### src/rtl/bin_to_bcd_seq_pkg.sv
// Shared constants, state encoding and helpers
// for the sequential binary-to-BCD converter.
package bin_to_bcd_seq_pkg;

  localparam int BCD_NIBBLE_W   = 4;
  localparam int BCD_ADJ_THRESH = 5;
  localparam int BCD_ADJ_ADD    = 3;

  typedef logic [0:0] state_t;

  localparam logic [0:0] ST_IDLE  = 1'b0;
  localparam logic [0:0] ST_SHIFT = 1'b1;

  function automatic int pow10(input int n);
    int r;
    r = 1;
    for (int i = 0; i < n; i++) begin
      r = r * 10;
    end
    return r;
  endfunction

endpackage

### src/rtl/bin_to_bcd_seq_if.sv
// Request/result bundle between the value source
// and the converter feeding the display stage.
interface bin_to_bcd_seq_if #(
  parameter int IN_WIDTH = 14,
  parameter int DIGITS   = 4
);

  logic                  start;
  logic [IN_WIDTH-1:0]   bin;
  logic                  busy;
  logic                  done;
  logic [4*DIGITS-1:0]   bcd;
  logic                  overflow;

  modport master (
    output start,
    output bin,
    input  busy,
    input  done,
    input  bcd,
    input  overflow
  );

  modport slave (
    input  start,
    input  bin,
    output busy,
    output done,
    output bcd,
    output overflow
  );

endinterface

### src/rtl/bin_to_bcd_seq_digit_adjust.sv
// One BCD nibble of the double-dabble step:
// add 3 when the digit is 5 or more.
module bcd_digit_adjust
  import bin_to_bcd_seq_pkg::*;
(
  input  logic [BCD_NIBBLE_W-1:0] i_nib,
  output logic [BCD_NIBBLE_W-1:0] o_nib
);

  logic w_ge;

  assign w_ge  = (i_nib >= BCD_NIBBLE_W'(BCD_ADJ_THRESH));
  assign o_nib = w_ge ? i_nib + BCD_NIBBLE_W'(BCD_ADJ_ADD)
                      : i_nib;

endmodule

### src/rtl/bin_to_bcd_seq.sv
// Shift-and-add-3 binary-to-BCD converter, one bit
// per clock; result held between conversions.
module bin_to_bcd_seq
  import bin_to_bcd_seq_pkg::*;
#(
  parameter int IN_WIDTH = 14,
  parameter int DIGITS   = 4
) (
  input  logic clk,
  input  logic rst_n,
  bin_to_bcd_seq_if.slave bus
);

  localparam int          CW    = $clog2(IN_WIDTH + 1);
  localparam int          BW    = BCD_NIBBLE_W * DIGITS;
  localparam logic [31:0] LIMIT = 32'(pow10(DIGITS) - 1);
  localparam logic [BW-1:0] SAT = {DIGITS{4'h9}};

  state_t              r_state;
  logic [IN_WIDTH-1:0] r_shreg;
  logic [BW-1:0]       r_scr;
  logic [CW-1:0]       r_cnt;
  logic                r_ovf;
  logic                r_done;
  logic [BW-1:0]       r_bcd;
  logic                r_overflow;

  logic [BW-1:0]       w_adj;
  logic [BW-1:0]       w_scr_nxt;
  logic [IN_WIDTH-1:0] w_sh_nxt;
  logic                w_ovf_in;

  genvar g;
  generate
    for (g = 0; g < DIGITS; g++) begin : g_adj
      bcd_digit_adjust u_adj (
        .i_nib (r_scr[g*BCD_NIBBLE_W +: BCD_NIBBLE_W]),
        .o_nib (w_adj[g*BCD_NIBBLE_W +: BCD_NIBBLE_W])
      );
    end
  endgenerate

  assign {w_scr_nxt, w_sh_nxt} = {w_adj, r_shreg} << 1;
  assign w_ovf_in = (32'(bus.bin) > LIMIT);

  always_ff @(posedge clk) begin
    if (!rst_n) begin
      r_state    <= ST_IDLE;
      r_shreg    <= '0;
      r_scr      <= '0;
      r_cnt      <= '0;
      r_ovf      <= 1'b0;
      r_done     <= 1'b0;
      r_bcd      <= '0;
      r_overflow <= 1'b0;
    end else begin
      r_done <= 1'b0;
      unique case (1'b1)
        (r_state == ST_IDLE): begin
          if (bus.start) begin
            r_shreg <= bus.bin;
            r_scr   <= '0;
            r_cnt   <= CW'(IN_WIDTH);
            r_ovf   <= w_ovf_in;
            r_state <= ST_SHIFT;
          end
        end
        (r_state == ST_SHIFT): begin
          r_scr   <= w_scr_nxt;
          r_shreg <= w_sh_nxt;
          r_cnt   <= r_cnt - CW'(1);
          // last shift: publish the freshly shifted value directly
          if (r_cnt == CW'(1)) begin
            r_state    <= ST_IDLE;
            r_done     <= 1'b1;
            r_bcd      <= r_ovf ? SAT : w_scr_nxt;
            r_overflow <= r_ovf;
          end
        end
        default: r_state <= ST_IDLE;
      endcase
    end
  end

  assign bus.busy     = (r_state == ST_SHIFT);
  assign bus.done     = r_done;
  assign bus.bcd      = r_bcd;
  assign bus.overflow = r_overflow;

endmodule
### src/flat_wrapper.sv
// flat-port wrapper written by rule: the top's interface ports become plain ports
module bin_to_bcd_seq_flat import bin_to_bcd_seq_pkg::*;
#(
  parameter int IN_WIDTH = 14,
  parameter int DIGITS   = 4
)
  (clk, rst_n, bus_start, bus_bin, bus_busy, bus_done, bus_bcd, bus_overflow);
  bin_to_bcd_seq_if #(.IN_WIDTH(IN_WIDTH), .DIGITS(DIGITS)) bus_i ();
  input  logic clk;
  input  logic rst_n;
  input wire logic [$bits(bus_i.start)-1:0] bus_start;
  input wire logic [$bits(bus_i.bin)-1:0] bus_bin;
  output wire logic [$bits(bus_i.busy)-1:0] bus_busy;
  output wire logic [$bits(bus_i.done)-1:0] bus_done;
  output wire logic [$bits(bus_i.bcd)-1:0] bus_bcd;
  output wire logic [$bits(bus_i.overflow)-1:0] bus_overflow;
  assign bus_i.start = bus_start;
  assign bus_i.bin = bus_bin;
  assign bus_busy = bus_i.busy;
  assign bus_done = bus_i.done;
  assign bus_bcd = bus_i.bcd;
  assign bus_overflow = bus_i.overflow;
  bin_to_bcd_seq #(.IN_WIDTH(IN_WIDTH), .DIGITS(DIGITS)) u_core (.clk(clk), .rst_n(rst_n), .bus(bus_i));
endmodule
### config.mk
export PLATFORM = asap7
export DESIGN_NAME = bin_to_bcd_seq_flat
export DESIGN_NICKNAME = d
export VERILOG_FILES = /design/src/rtl/bin_to_bcd_seq_pkg.sv /design/src/rtl/bin_to_bcd_seq_if.sv /design/src/rtl/bin_to_bcd_seq_digit_adjust.sv /design/src/rtl/bin_to_bcd_seq.sv /design/src/flat_wrapper.sv
export SDC_FILE = /design/constraint.sdc
export NUM_CORES = 1
export LEC_CHECK = 0
export BUFFER_PORTS_ARGS = -buffer_cell BUFx2_ASAP7_75t_R
export CAP_MARGIN = 10
export CORE_AREA = 1 1 9.9 10.1
export CORNER = WC
export CTS_CLUSTER_SIZE = 28
export DETAILED_ROUTE_END_ITERATION = 7
export DIE_AREA = 0 0 10.9 11.1
export PLACE_DENSITY = 0.84
export SKIP_LAST_GASP = 1
export SYNTH_ARGS = -nofsm -noshare
export SYNTH_HDL_FRONTEND = slang
export SYNTH_SLANG_ARGS = --single-unit
export TNS_END_PERCENT = 10
### constraint.sdc
# times in ps, capacitances in fF
create_clock -name clk -period 360 [get_ports clk]
set_clock_uncertainty 15 [all_clocks]
set_input_delay 36 -clock clk [delete_from_list [all_inputs] [get_ports clk]]
set_output_delay 36 -clock clk [all_outputs]
set_load 3 [all_outputs]
# ---- After elaboration in Yosys (flattened, before gate mapping)
# Index checks and enable logic that the tools add are counted.
dict set report totals {
  output_inout_bits 19
  input_bits 17
  elab_cells 39
  regBits 54
}
dict set report classes {
  magnitude_cmp 5
  n_mux 15
  n_eq_ne 2
  n_bitwise 1
  n_addsub 5
  n_reduce_logical 3
}
# op count
set ops {}
lappend ops {{$mux W16} 2}
lappend ops {{$pmux W16 S2} 1}
lappend ops {{$pmux W14 S2} 1}
lappend ops {{$ge A4 B3 Y1 const B} 4}
lappend ops {{$mux W4} 4}
lappend ops {{$gt A14 B14 Y1 const B} 1}
lappend ops {{$mux W14} 1}
lappend ops {{$add A4 B2 Y4 const B} 3}
lappend ops {{$pmux W4 S2} 1}
lappend ops {{$reduce_and A2 Y1} 3}
lappend ops {{$eq A4 B1 Y1 const B} 1}
lappend ops {{$sub A4 B1 Y4 const B} 1}
lappend ops {{$add A3 B2 Y3 const B} 1}
lappend ops {{$mux W1} 3}
lappend ops {{$mux W3} 1}
lappend ops {{$ne A2 B2 Y1 const B} 1}
lappend ops {{$pmux W1 S2} 1}
lappend ops {{$not A1 Y1} 1}

# ---- Logic depth before layout (Yosys ltp)
# Gate-level depths: netlist of the first run.
dict set report depth {
  word_depth 3
  mapped_depth 6
  depth_no_buf 4
}

# ---- Cells and area by module
# From an unflattened synthesis of the first run, not the netlist that was laid out.
dict set report hier_totals {
  cells_unflattened 322
  area_unflattened_um2 40.795
}
# mod seq_area_each_um2 cells_per_inst area_each_um2 n_inst
set by_module_without_submodules {}
lappend by_module_without_submodules {bin_to_bcd_seq 15.746 270 35.663 1}
lappend by_module_without_submodules {bcd_digit_adjust 0.000 13 1.283 4}

# ---- Worst setup path after synthesis of the first run
# OpenSTA, ideal clock, no wires.
dict set report synth_timing {
  path_type {reg2reg}
  start {register u_core.r_cnt[0]}
  end {register u_core.r_bcd[2] (netlist: u_core.bus.bcd[2])}
  synth_period_minus_slack_ps 351.1
  n_path_buf 1
  path_slack_ps 8.9
  setup_ps 27.6
  arrival_time_ps 308.6
  path_stages_with_launch 6
  cell_sequence {DFFHQNx1 INVx1 AND5x1 AND3x1 AO32x1 BUFx2}
}
dict set report synth_between {
  elab_chain_cells 2
}
# item line_no
set synth_rtl {}
lappend synth_rtl {{from (decl)} bin_to_bcd_seq.sv:22} ;# logic [CW-1:0] r_cnt;
lappend synth_rtl {{from (signal assigned)} bin_to_bcd_seq.sv:63} ;# r_cnt <= CW'(IN_WIDTH);
lappend synth_rtl {{from (signal assigned)} bin_to_bcd_seq.sv:71} ;# r_cnt <= r_cnt - CW'(1);
lappend synth_rtl {{$eq A4 B1 Y1} bin_to_bcd_seq.sv:73} ;# if (r_cnt == CW'(1)) begin
lappend synth_rtl {{$reduce_and A2 Y1 (no line)} -}
lappend synth_rtl {{to (signal assigned)} bin_to_bcd_seq.sv:76} ;# r_bcd <= r_ovf ? SAT : w_scr_nxt;
lappend synth_rtl {{to (decl)} bin_to_bcd_seq.sv:25} ;# logic [BW-1:0] r_bcd;
# Every way passes these cells.
# A chain may end at the register's enable or synchronous reset.

# ---- Worst setup path in the final report of the first run
dict set report layout_timing {
  start {register u_core.r_state (netlist: u_core.bus.busy)}
  end {register u_core.r_bcd[5] (netlist: u_core.bus.bcd[5])}
}
dict set report layout_between {
  elab_chain_cells 1
}
# item line_no
set layout_rtl {}
lappend layout_rtl {{from (decl)} bin_to_bcd_seq.sv:19} ;# state_t r_state;
lappend layout_rtl {{from (signal assigned)} bin_to_bcd_seq.sv:48} ;# r_state <= ST_IDLE;
lappend layout_rtl {{from (signal assigned)} bin_to_bcd_seq.sv:65} ;# r_state <= ST_SHIFT;
lappend layout_rtl {{from (signal assigned)} bin_to_bcd_seq.sv:74} ;# r_state <= ST_IDLE;
lappend layout_rtl {{$reduce_and A2 Y1 (no line)} -}
# Every way passes these cells.

==> run summary, run 1 <==
The flow ran to the end, and the final reports show no timing, DRC or antenna violations. The number of ports placed on the die boundary is 36. Of the total synthesized cell area, the portion taken by XOR and XNOR cells is 0.0240. Setup slack closes at 0.0882 ps. The count of clock tree sinks came out at 54. The global placement routability congestion is 0.552. The tool flagged a number of max-cap violations equal to 0.

The starting density of the core came out at 0.509. The area growth from synthesis to final layout is 12.2%. The final layout net count is 369. The synthesized net count is 328. The achievable frequency is 2780 MHz.

The CTS H-tree depth is 2. At the pin with the least slew margin, the transition time is 148 ps. The completed layout was analyzed and its total power is 0.000252 W. The core box area is 78.9 sq um. In the final layout, the share of cells above drive strength 1 is 0.405. The multi-input combinational cells in the finished layout cover a total of 19.7 sq um.

Among all cell types in the netlist, the one instantiated most often is DFFHQNx1_ASAP7_75t_R. The final-report max-slew violation count is 0. For the worst setup path, the data arrival time is 411 ps.

The number of placed instances, taps included, is 391. The number of fill cells came out at 409. The layer flagged by global routing as most heavily used is M3.

The detailed-placement wirelength estimate came out at 496 um. The min-delay analysis places its worst path in the category in2reg. The routing usage on M2 is 0.153. The final hold violation count came out at 0. The leakage power figure is 567 nW.

The first-pass GRT wire length is 1160 um. The synthesized instance count is 311. The number of buffers inserted during clock tree synthesis is 5. The minimum clock period after layout came out at 360 ps. The violation count after the first detailed-route iteration is 66. By area the synthesized netlist is led by DFFHQNx1_ASAP7_75t_R (39%), OA211x2_ASAP7_75t_R (6.4%), AOI211x1_ASAP7_75t_R (6.1%), NAND2x1_ASAP7_75t_R (5.9%), OA21x2_ASAP7_75t_R (5.8%). The number of setup violations in the final report came out at 0. The critical path capture point type is a register. The first TritonRoute pass finished after 4 iterations. The clock latency reported for the late side of the worst-skew pair is 89 ps.

The tightest hold path in the finished design has a slack of 7.08 ps. In the global route stage, M3 resource usage came out at 0.154. The power density over the cells is 5580 mW/mm^2.

The data required time of the worst path came out at 411 ps. Sorting the synthesized cells by how often they occur yields DFFHQNx1_ASAP7_75t_R (54), INVx1_ASAP7_75t_R (28), BUFx2_ASAP7_75t_R (27), NAND2x1_ASAP7_75t_R (27), OA21x2_ASAP7_75t_R (23). The worst setup path is of the reg2reg kind. The average cell area after synthesis is 0.129 sq um. The post-synthesis share of cell area spent on and, or, nand and nor gates is 0.188. The biggest area contributor in the post-synthesis netlist is DFFHQNx1_ASAP7_75t_R. The detailed-route wire length per cell came out at 1.68 um.

Synthesis instantiated 27 different standard cells from the library. In the global route stage, overall resource usage came out at 0.0722. The post-synthesis share of cell area spent on full adders, half adders and majority gates is 0.

The top fanout value on the critical path came out at 8. The fraction of the mapped netlist area in compound gates came out at 0.279. No sink is reached through more buffers than the 2 on the longest clock path. The pin count of the biggest net entering global routing came out at 23. The worst setup path is launched from a register. The synthesis-stage register bit count came out at 54. The worst ir drop on vdd is 2090 uV. The remaining number of nets flagged by the antenna check after routing is 0.

Summing every instance area after synthesis gives 40.2 sq um. Setup repair after global routing could not meet its margin everywhere. The final cell count without fillers came out at 419. TritonCTS built the clock tree.

The total congestion overflow came out at 0. After clock tree synthesis, the clock-pin slew on the worst setup and hold paths is 74 ps. 0 antenna diodes ended up in the layout. The proportion of synthesized flip-flops having asynchronous set or reset came out at 0. The share of Yosys cell area claimed by the top area cell type came out at 0.392.

Before CTS, the worst setup slack after placement is 13.2 ps. Dividing the final minimum period by the clock period gives 1.00. The sequential cell area in the final layout came out at 15.7 sq um. After synthesis, the largest family of logic cells by area is compound AO/OA/AOI/OAI gates. The die is 10.9 um wide. The via count of the first global-routing pass is 2707. The chip height came out at 11.1 um. In the synthesized netlist the dominant register cell turns out to be DFFHQNx1_ASAP7_75t_R.

The count of warnings emitted by yosys came out at 1. The die area is 121 sq um. The worst-case headroom to the max-slew limit came out at 0.538. The clock root buffer is BUFx2_ASAP7_75t_R. The fraction of M4 tracks used by global routing came out at 0.0164.

For this run, the register share of the synthesized area comes to 0.392. The final wirelength is 706 um. The mean number of vias per cell came out at 6.69. Across all layers, the routed design uses 2804 vias. After detailed routing, the number of remaining DRC violations is 0. The standard-cell row count came out at 33. The reg2reg setup slack came out at 0.09 ps.

The count of input and output buffers is 35.
## cells by family after synthesis
family | count (synthesis)
AOI/OAI and AO/OA | 96
and+or+nand+nor | 85
buffers and inverters | 70
DFF | 54
xor gates and xnor gates | 6
## metal layers
metal,vias to the layer above,routed length (um),share of wire
M7,-,0,0
M6,0,0,0
M5,2,30,0.042
M4,27,44,0.062
M3,138,363,0.51
M2,1499,268,0.38
M1,1138,-,-
## layout by cell type, fill, tap and decap left out, types with 8 or more instances in the layout
cell / synthesis / layout
NOR2x1_ASAP7_75t_R: 15 / 15
BUFx2_ASAP7_75t_R: 27 / 66
AOI211x1_ASAP7_75t_R: 14 / 14
BUFx3_ASAP7_75t_R: 8 / 8
DFFHQNx1_ASAP7_75t_R: 54 / 54
NAND2x1_ASAP7_75t_R: 27 / 27
AO21x1_ASAP7_75t_R: 18 / 18
OA211x2_ASAP7_75t_R: 22 / 22
INVx1_ASAP7_75t_R: 28 / 28
AO32x1_ASAP7_75t_R: 9 / 9
OR3x1_ASAP7_75t_R: 13 / 13
AND3x1_ASAP7_75t_R: 17 / 17
OA21x2_ASAP7_75t_R: 23 / 23
## final timing paths
path,from,cells past startpoint,to
setup / recovery,u_core.bus.busy,5,u_core.bus.bcd[5]
hold / removal,bus_bin[3],5,u_core.r_shreg[3]
setup reg to reg,u_core.bus.busy,5,u_core.bus.bcd[5]
hold reg to reg,u_core.r_shreg[11],1,u_core.r_shreg[12]
## state kept, by name (all words and copies together), names as in the netlist
signal / count
u_core.r_cnt: 4
u_core.r_shreg: 14
u_core.bus.done: 1
u_core.r_scr: 16
u_core.bus.bcd: 16
u_core.r_ovf: 1
u_core.bus.overflow: 1
u_core.bus.busy: 1
## area by class of cell
class                           count  area share
Inverter                           32      0.0330
Tap cell                           66      0.0427
Sequential cell                    54       0.349
Timing Repair Buffer               72       0.124
Multi-Input combinational cell    187       0.437
Clock buffer                        6      0.0107
Clock inverter                      2     0.00323
## where the power goes
group | internal, W | switching (W) | total, W
Sequential | 0.000146 | 0.00000374 | 0.000150
Combinational | 0.0000208 | 0.0000196 | 0.0000409
Clock | 0.0000173 | 0.0000439 | 0.0000612
Total | 0.000184 | 0.0000673 | 0.000252
## worst max-delay path, stage by stage (launching register included)
cell and delay [ps]:
DFFHQNx1_ASAP7_75t_R 114, BUFx3_ASAP7_75t_R 43, OR5x1_ASAP7_75t_R 70, BUFx6f_ASAP7_75t_R 40
NOR2x1_ASAP7_75t_R 18, AO32x1_ASAP7_75t_R 36
## stage by stage
stage / TNS (ps) / util / cell area, sq um
after floorplan: 0 / - / 40.2
after global placement: 0 / 0.542 / 42.8
after detailed placement: 0 / 0.542 / 42.8
after CTS: -24.6 / 0.565 / 44.6
after global routing: -27.4 / 0.571 / 45.1
final: 0 / 0.571 / 45.1
## timing repair
action	in CTS	in global routing
resized for setup	2	7
setup buffers	1	3
gates cloned	0	0
setup endpoints to repair	1	5
endpoints found under the hold margin	17	1
hold buffers	15	1
Note: power is estimated with default switching activity, not from simulation.
==> run 2, diff against run 1 <==
--- a/config.mk
+++ b/config.mk
@@ -12,7 +12,7 @@
 export CTS_CLUSTER_SIZE = 28
 export DETAILED_ROUTE_END_ITERATION = 7
 export DIE_AREA = 0 0 10.9 11.1
-export PLACE_DENSITY = 0.84
+export PLACE_DENSITY = 0.76
 export SKIP_LAST_GASP = 1
 export SYNTH_ARGS = -nofsm -noshare
 export SYNTH_HDL_FRONTEND = slang
==> run 2 against run 1 <==
  * Non-clock buffer count shrank 5
  * Sequential share of layout area grew 0.23 points
  * Largest power group unchanged
  * Core utilization shrank 0.37 points
==> run summary, run 2 (synthesis results as in run 1) <==
The width of the die came out at 10.9 um. The endpoint of the most critical setup path is u_core.bus.bcd[3]. The total inserted antenna cells came out at 0. Timing would allow up to 2790 MHz. The floorplan step defined a die boundary enclosing 121 sq um.

Leaving out fill and tap cells, the most frequent cell in the layout is BUFx2_ASAP7_75t_R. For this run, global-route usage on M3 was measured as 0.147. The critical path capture point type is a register. The final wirelength is 692 um. Once layout is complete, the utilization of the core stands at 0.568. The detailed-router iteration count before antenna repair is 4. The total congestion overflow is 0. The number of buffers inserted during clock tree synthesis is 5. Of the cells placed in the final design, the portion with a size suffix greater than 1 is 0.399. The final-report max-slew violation count came out at 0. The critical path in this run is classified as reg2reg.

The remaining number of nets flagged by the antenna check after routing came out at 0. The fraction of M4 tracks used by global routing is 0.0184. The first-pass GRT wire length is 1180 um.

The CTS tree is built. The worst path setup slack after routing came out at 1.93 ps. The final layout net count came out at 364.

Dividing total power by cell area gives a power density of 5560 mW/mm^2. The worst register-to-register path ends at u_core.bus.bcd[3]. The design draws 0.000249 W. After detailed routing, the number of remaining DRC violations is 0.

The leakage power figure is 563 nW. The chip height is 11.1 um. The tree is rooted in a BUFx2_ASAP7_75t_R.

The critical path arrival came out at 409 ps. The global placement routability congestion came out at 0.557. The starting density of the core came out at 0.509. The final cell count without fillers came out at 414. Setup repair after global routing could not meet its margin everywhere.

M2 is the most crowded layer. After routing the design area is 44.8 sq um. The detailed-route wire length per cell is 1.67 um. The standard-cell row count came out at 33. The mean number of vias per cell came out at 6.79. The violation count after the first detailed-route iteration is 57. The wire-length estimate of the detail-placed layout is 483 um. Subtracting the final worst setup slack from the clock period gives 358 ps. Summing all placed instances gives a cell area of 42.7 sq um. The instance count after placement with tap cells included is 389. Dividing the final minimum period by the clock period gives 0.995. The area growth from synthesis to layout is 11.5%.

The total number of vias came out at 2812. VDD sags by at most 1550 uV. The core box area came out at 78.9 sq um.

Clock tree synthesis found a total of 54 sinks. The worst register-to-register path begins at u_core.bus.busy. The run finished with clean final reports. The final hold violation count is 0.

The number of fill cells is 407. The top fanout value on the critical path came out at 8. Measured in cells, the most critical reg-to-reg path has a length of 5. STA puts the critical path data required time at 411 ps. The worst-case headroom to the max-slew limit is 0.520. In the global route stage, M2 resource usage came out at 0.165. The via count of the first global-routing pass came out at 2708.

The number of ports placed on the die boundary is 36. The path class of the tightest hold or removal check is in2reg. The global-route total usage across every layer is 0.0722. In this run the number of H-tree levels came out at 2. The CTS clock-pin slew for the worst setup and hold paths is 74 ps. Tracing the worst setup path back leads to its startpoint at u_core.bus.busy.

During placement, the flow inserted port buffers numbering 35. The worst setup slack before clock tree synthesis is 7.46 ps. The pin slew with the least headroom to its limit came out at 154 ps.

The pin count of the biggest net entering global routing is 28. The type of origin of the critical path is a register. Setup violations remaining at the end of the flow were counted as 0. The worst-case clock buffer depth came out at 2. The clock latency reported for the late side of the worst-skew pair is 87 ps.

The reg2reg setup slack came out at 2 ps. The tool flagged a number of max-cap violations equal to 0. In the layout the commonest cells are BUFx2_ASAP7_75t_R (68), DFFHQNx1_ASAP7_75t_R (54), INVx1_ASAP7_75t_R (28).
[run 2: changes by cell type in the layout (fill, tap and decap cells not counted), sizes merged]
cell and change:
INV -1, BUF -4
[run 2: how the worst min path moves through the flow]
| stage | start | end | depth (start not counted) |
|---|---|---|---|
| 5_1_grt | rst_n | u_core.r_cnt[0] | 3 |
| 6_report | bus_bin[2] | u_core.r_shreg[2] | 5 |
| 3_5_place_dp | u_core.r_shreg[7] | u_core.r_shreg[8] | 1 |
| 3_3_place_gp | u_core.r_shreg[8] | u_core.r_shreg[9] | 1 |
| 2_1_floorplan | bus_bin[5] | u_core.r_shreg[5] | 3 |
| 4_1_cts | rst_n | u_core.r_cnt[0] | 3 |
[run 2: where the power goes]
part / total (W) / internal (W) / leakage (nW) / switching [W]
combinational: 0.0000403 / 0.0000207 / 413 / 0.0000192
clock: 0.0000588 / 0.0000165 / 7.66 / 0.0000423
sequential: 0.000150 / 0.000146 / 142 / 0.00000400
total: 0.000249 / 0.000183 / 563 / 0.0000655
[run 2: worst max-delay path, stage by stage, from the launching register on]
cell and delay [ps]:
DFFHQNx1_ASAP7_75t_R 111, INVx4_ASAP7_75t_R 23, AND5x1_ASAP7_75t_R 66, BUFx2_ASAP7_75t_R 52
OA21x2_ASAP7_75t_R 39, OA21x2_ASAP7_75t_R 31
[run 2: cell type report]
class / count / area, sq um / share of cell area
clock buffers: 7 / 0.510 / 0.0114
inverters: 32 / 1.49 / 0.0332
flip-flops and latches: 54 / 15.7 / 0.352
well taps: 66 / 1.92 / 0.0430
multi-input cells: 187 / 19.7 / 0.440
clock inverters: 1 / 0.0729 / 0.00163
repair buffers: 67 / 5.32 / 0.119
[run 2: what timing repair did]
| action | 4_1_cts | 5_1_grt |
|---|---|---|
| hold buffers | 16 | 0 |
| endpoints found under the setup margin | 9 | 14 |
| resized for setup | 4 | 2 |
| hold endpoints to repair | 18 | 0 |
| setup buffers | 1 | 0 |
[run 2: metal layers]
layer | up-vias | wire length (um)
M2 | 1519 | 281
M7 | - | 0
M6 | 0 | 0
M4 | 28 | 50
M5 | 0 | 21
M1 | 1128 | -
M3 | 137 | 337
[run 2: metrics by stage]
stage          setup TNS (ps)  hold slack [ps]
2_1_floorplan               0             59.1
3_3_place_gp                0             67.3
3_5_place_dp                0             68.4
4_1_cts                 -2.16             7.72
5_1_grt                 -43.5             3.68
6_report                    0             8.54
==> run 3, diff against run 2 <==
--- a/config.mk
+++ b/config.mk
@@ -12,9 +12,11 @@
 export CTS_CLUSTER_SIZE = 28
 export DETAILED_ROUTE_END_ITERATION = 7
 export DIE_AREA = 0 0 10.9 11.1
-export PLACE_DENSITY = 0.76
+export PLACE_DENSITY = 0.77
 export SKIP_LAST_GASP = 1
 export SYNTH_ARGS = -nofsm -noshare
 export SYNTH_HDL_FRONTEND = slang
+export SYNTH_HIERARCHICAL = 1
+export SYNTH_MINIMUM_KEEP_SIZE = 0
 export SYNTH_SLANG_ARGS = --single-unit
 export TNS_END_PERCENT = 10
==> constraint.sdc (replaced) <==
# times in ps, capacitances in fF
create_clock -name clk -period 360 [get_ports clk]
set_clock_uncertainty 15 [all_clocks]
set_input_delay 36 -clock clk [delete_from_list [all_inputs] [get_ports clk]]
set_output_delay 36 -clock clk [all_outputs]
set_load 0.5 [all_outputs]
==> run 3 against run 2 <==
  * Design area grew 4.3%
  * Register-to-register slack better by 8 ps
  * Global-route usage shrank 0.055 points
  * Clock power increased by 15%
  * First-iteration DRC count is 39% higher
  * Wire length grew 0.43%
  * Highest routed layer unchanged
==> run summary, run 3 <==
The number of ports placed on the die boundary is 36. The delay of the slowest cell on the worst path is 111 ps. The number of buffers inserted during clock tree synthesis came out at 5.

The worst ir drop on vdd is 1930 uV. The post-route worst hold slack is 6.27 ps. The final layout net count is 389. The worst register-to-register path begins at u_core/bus.busy. The total negative setup slack is 0 ps. The average cell area after synthesis is 0.127 sq um. The leakage power figure came out at 607 nW. The global placement routability congestion came out at 0.548. The die area came out at 121 sq um. Summing all placed instances gives a cell area of 44.3 sq um. The number of antenna diodes in the final layout is 0.

The share of total power dissipated in sequential elements is 0.587. In the final layout, the multi-input gates occupy 20.8 sq um. The classification of the worst-slack hold path is in2reg. The final wirelength is 695 um. The detailed-placement wirelength estimate came out at 475 um. The tree is rooted in a BUFx2_ASAP7_75t_R. Synthesis produced a netlist with a net count of 337. The highest layer touched by signal routing is M5. The pin count of the biggest net entering global routing came out at 34. The width of the die is 10.9 um. The first detailed-routing pass ran for 4 iterations.

The chip height is 11.1 um. The power after layout came out at 0.000254 W. The later pin in the worst-skew pair is clocked with a latency of 89 ps. The count of max-cap constraint violations is 0. Measured against its own limit, the worst slew margin works out to 0.409. The share of post-route cells with drive strength above 1 is 0.483. The violation count after the first detailed-route iteration is 79. The count of warnings emitted by yosys came out at 37.

The slowest stage of the critical path belongs to the cell DFFHQNx2_ASAP7_75t_R. The final period utilization came out at 0.981. The total overflow left after global routing is 0. The first-pass GRT wire length came out at 1160 um.

The startpoint identified for the worst hold timing path is bus_start. The standard-cell row count came out at 33. The global-route total usage across every layer came out at 0.0716. The remaining number of nets flagged by the antenna check after routing is 0. The critical path arrival came out at 302 ps.

The total number of vias is 2886. The flow ran to the end, and the final reports show no timing, DRC or antenna violations. The net switching power is 0.0000655 W. The worst setup path is launched from a register. The final-report max-slew violation count came to 0. The detailed-route wire length per cell came out at 1.58 um.

The CTS clock-pin slew for the worst setup and hold paths is 74 ps. The M3 wire length came out at 365 um. The achievable frequency is 2830 MHz. TritonCTS built the clock tree.

The netlist area before placement is 40.5 sq um. The part of the total power dissipated in combinational logic came out at 0.146. The final hold violation count came to 0. The worst setup path startpoint is u_core/bus.busy. The clock tree synthesis step divided the H-tree into 2 levels. The count of input and output buffers is 35. The sequential cell area in the final layout is 15.8 sq um.

The pin slew with the least headroom to its limit is 189 ps. The area growth from synthesis to final layout is 15.2%. The count of clock tree sinks came out at 54. The core box area came out at 78.9 sq um. The internal power of the cells totals 0.000187 W.

After technology mapping, the gate count stands at 320. The data required time of the worst path is 309 ps. The worst path in the final design needs a cycle of 353 ps, including I/O delays and setup.

The switching fraction of total power is 0.259. STA classifies the critical path endpoint as a primary output. The worst setup slack before clock tree synthesis is 28.1 ps. The detailed router put a total of 265 um of wire on M2. The worst-case clock buffer depth came out at 2. The top fanout value on the critical path is 18. The area of all placed cells without fillers came out at 46.7 sq um. The worst path setup slack after routing is 6.97 ps. The via count of the first global-routing pass came out at 2682. The number of setup violations in the final report is 0.

The total DRC errors in the routed layout is 0. The power density over the cells came out at 5430 mW/mm^2. The setup path with the least slack is of type reg2out. The power share of the clock group came out at 0.267. The starting density of the core is 0.514. The most frequent standard cell in the layout excluding fill and tap cells is BUFx2_ASAP7_75t_R. Setup repair after global routing could not meet its margin everywhere. Traced cell by cell, the critical path runs through INVx2, BUFx12f, BUFx2. The number of fill cells is 427. The M4 wire length came out at 52 um.

In the layout the commonest cells are BUFx2_ASAP7_75t_R (69), DFFHQNx1_ASAP7_75t_R (53), INVx1_ASAP7_75t_R (44). After detailed routing, the number of vias per cell comes to 6.57.
## run 3: cell count changes in the layout (fill, tap and decap cells not counted), sizes merged, moves of 4 or more
cell	change
AO22	+9
AO32	-9
OR3	-11
INV	+17
AO33	+8
AO21	-8
XNOR2	-5
AND2	+21
NAND2	-12
AND3	+5
OR2	+4
## run 3: per-layer routing
metal  vias to the layer above  GRT usage
M1                        1199          -
M2                        1539      0.147
M3                         124      0.158
M4                          24     0.0243
M5                           0     0.0160
M6                           0          0
M7                           -          0
## run 3: stage by stage
stage	std cells	util
2_1_floorplan	320	-
3_3_place_gp	411	0.562
3_5_place_dp	411	0.562
4_1_cts	439	0.590
5_1_grt	439	0.592
6_report	439	0.592
## run 3: what timing repair did
action | in CTS | in global routing
resized for setup | 2 | 2
hold buffers | 19 | 0
setup buffers | 1 | 0
gates cloned | 0 | 0
endpoints found under the setup margin | 1 | 16
endpoints found under the hold margin | 18 | 0
## run 3: power by group through the flow
| stage | Sequential [W] | Combinational, W | Clock [W] |
|---|---|---|---|
| after floorplan | 0.000154 | 0.0000276 | 0 |
| after global placement | 0.000154 | 0.0000330 | 0 |
| after detailed placement | 0.000154 | 0.0000333 | 0 |
| after CTS | 0.000149 | 0.0000366 | 0.0000690 |
| after global routing | 0.000149 | 0.0000390 | 0.0000729 |
| final | 0.000149 | 0.0000371 | 0.0000677 |
## run 3: path summary, 6_finish.rpt
path,to,slack [ps],cells after the start
worst max-delay path,bus_busy,7,3
worst min-delay path,u_core/r_cnt[2],6,4
worst max register to register,u_core/bus.bcd[5],10,3
worst min register to register,u_core/r_shreg[11],66,1
## run 3: area by class of cell
| class | instances | share of cell area |
|---|---|---|
| multi-input combinational | 194 | 0.445 |
| sequential | 54 | 0.337 |
| timing repair buffer | 68 | 0.113 |
| inverter | 49 | 0.0474 |
| tap | 66 | 0.0412 |
| clock buffer | 7 | 0.0137 |
| clock inverter | 1 | 0.00218 |
## run 3: critical path, delay by kind of cell (launching register included)
family | cells | cell delay (ps)
DFF | 1 | 111
buffers and inverters | 3 | 100
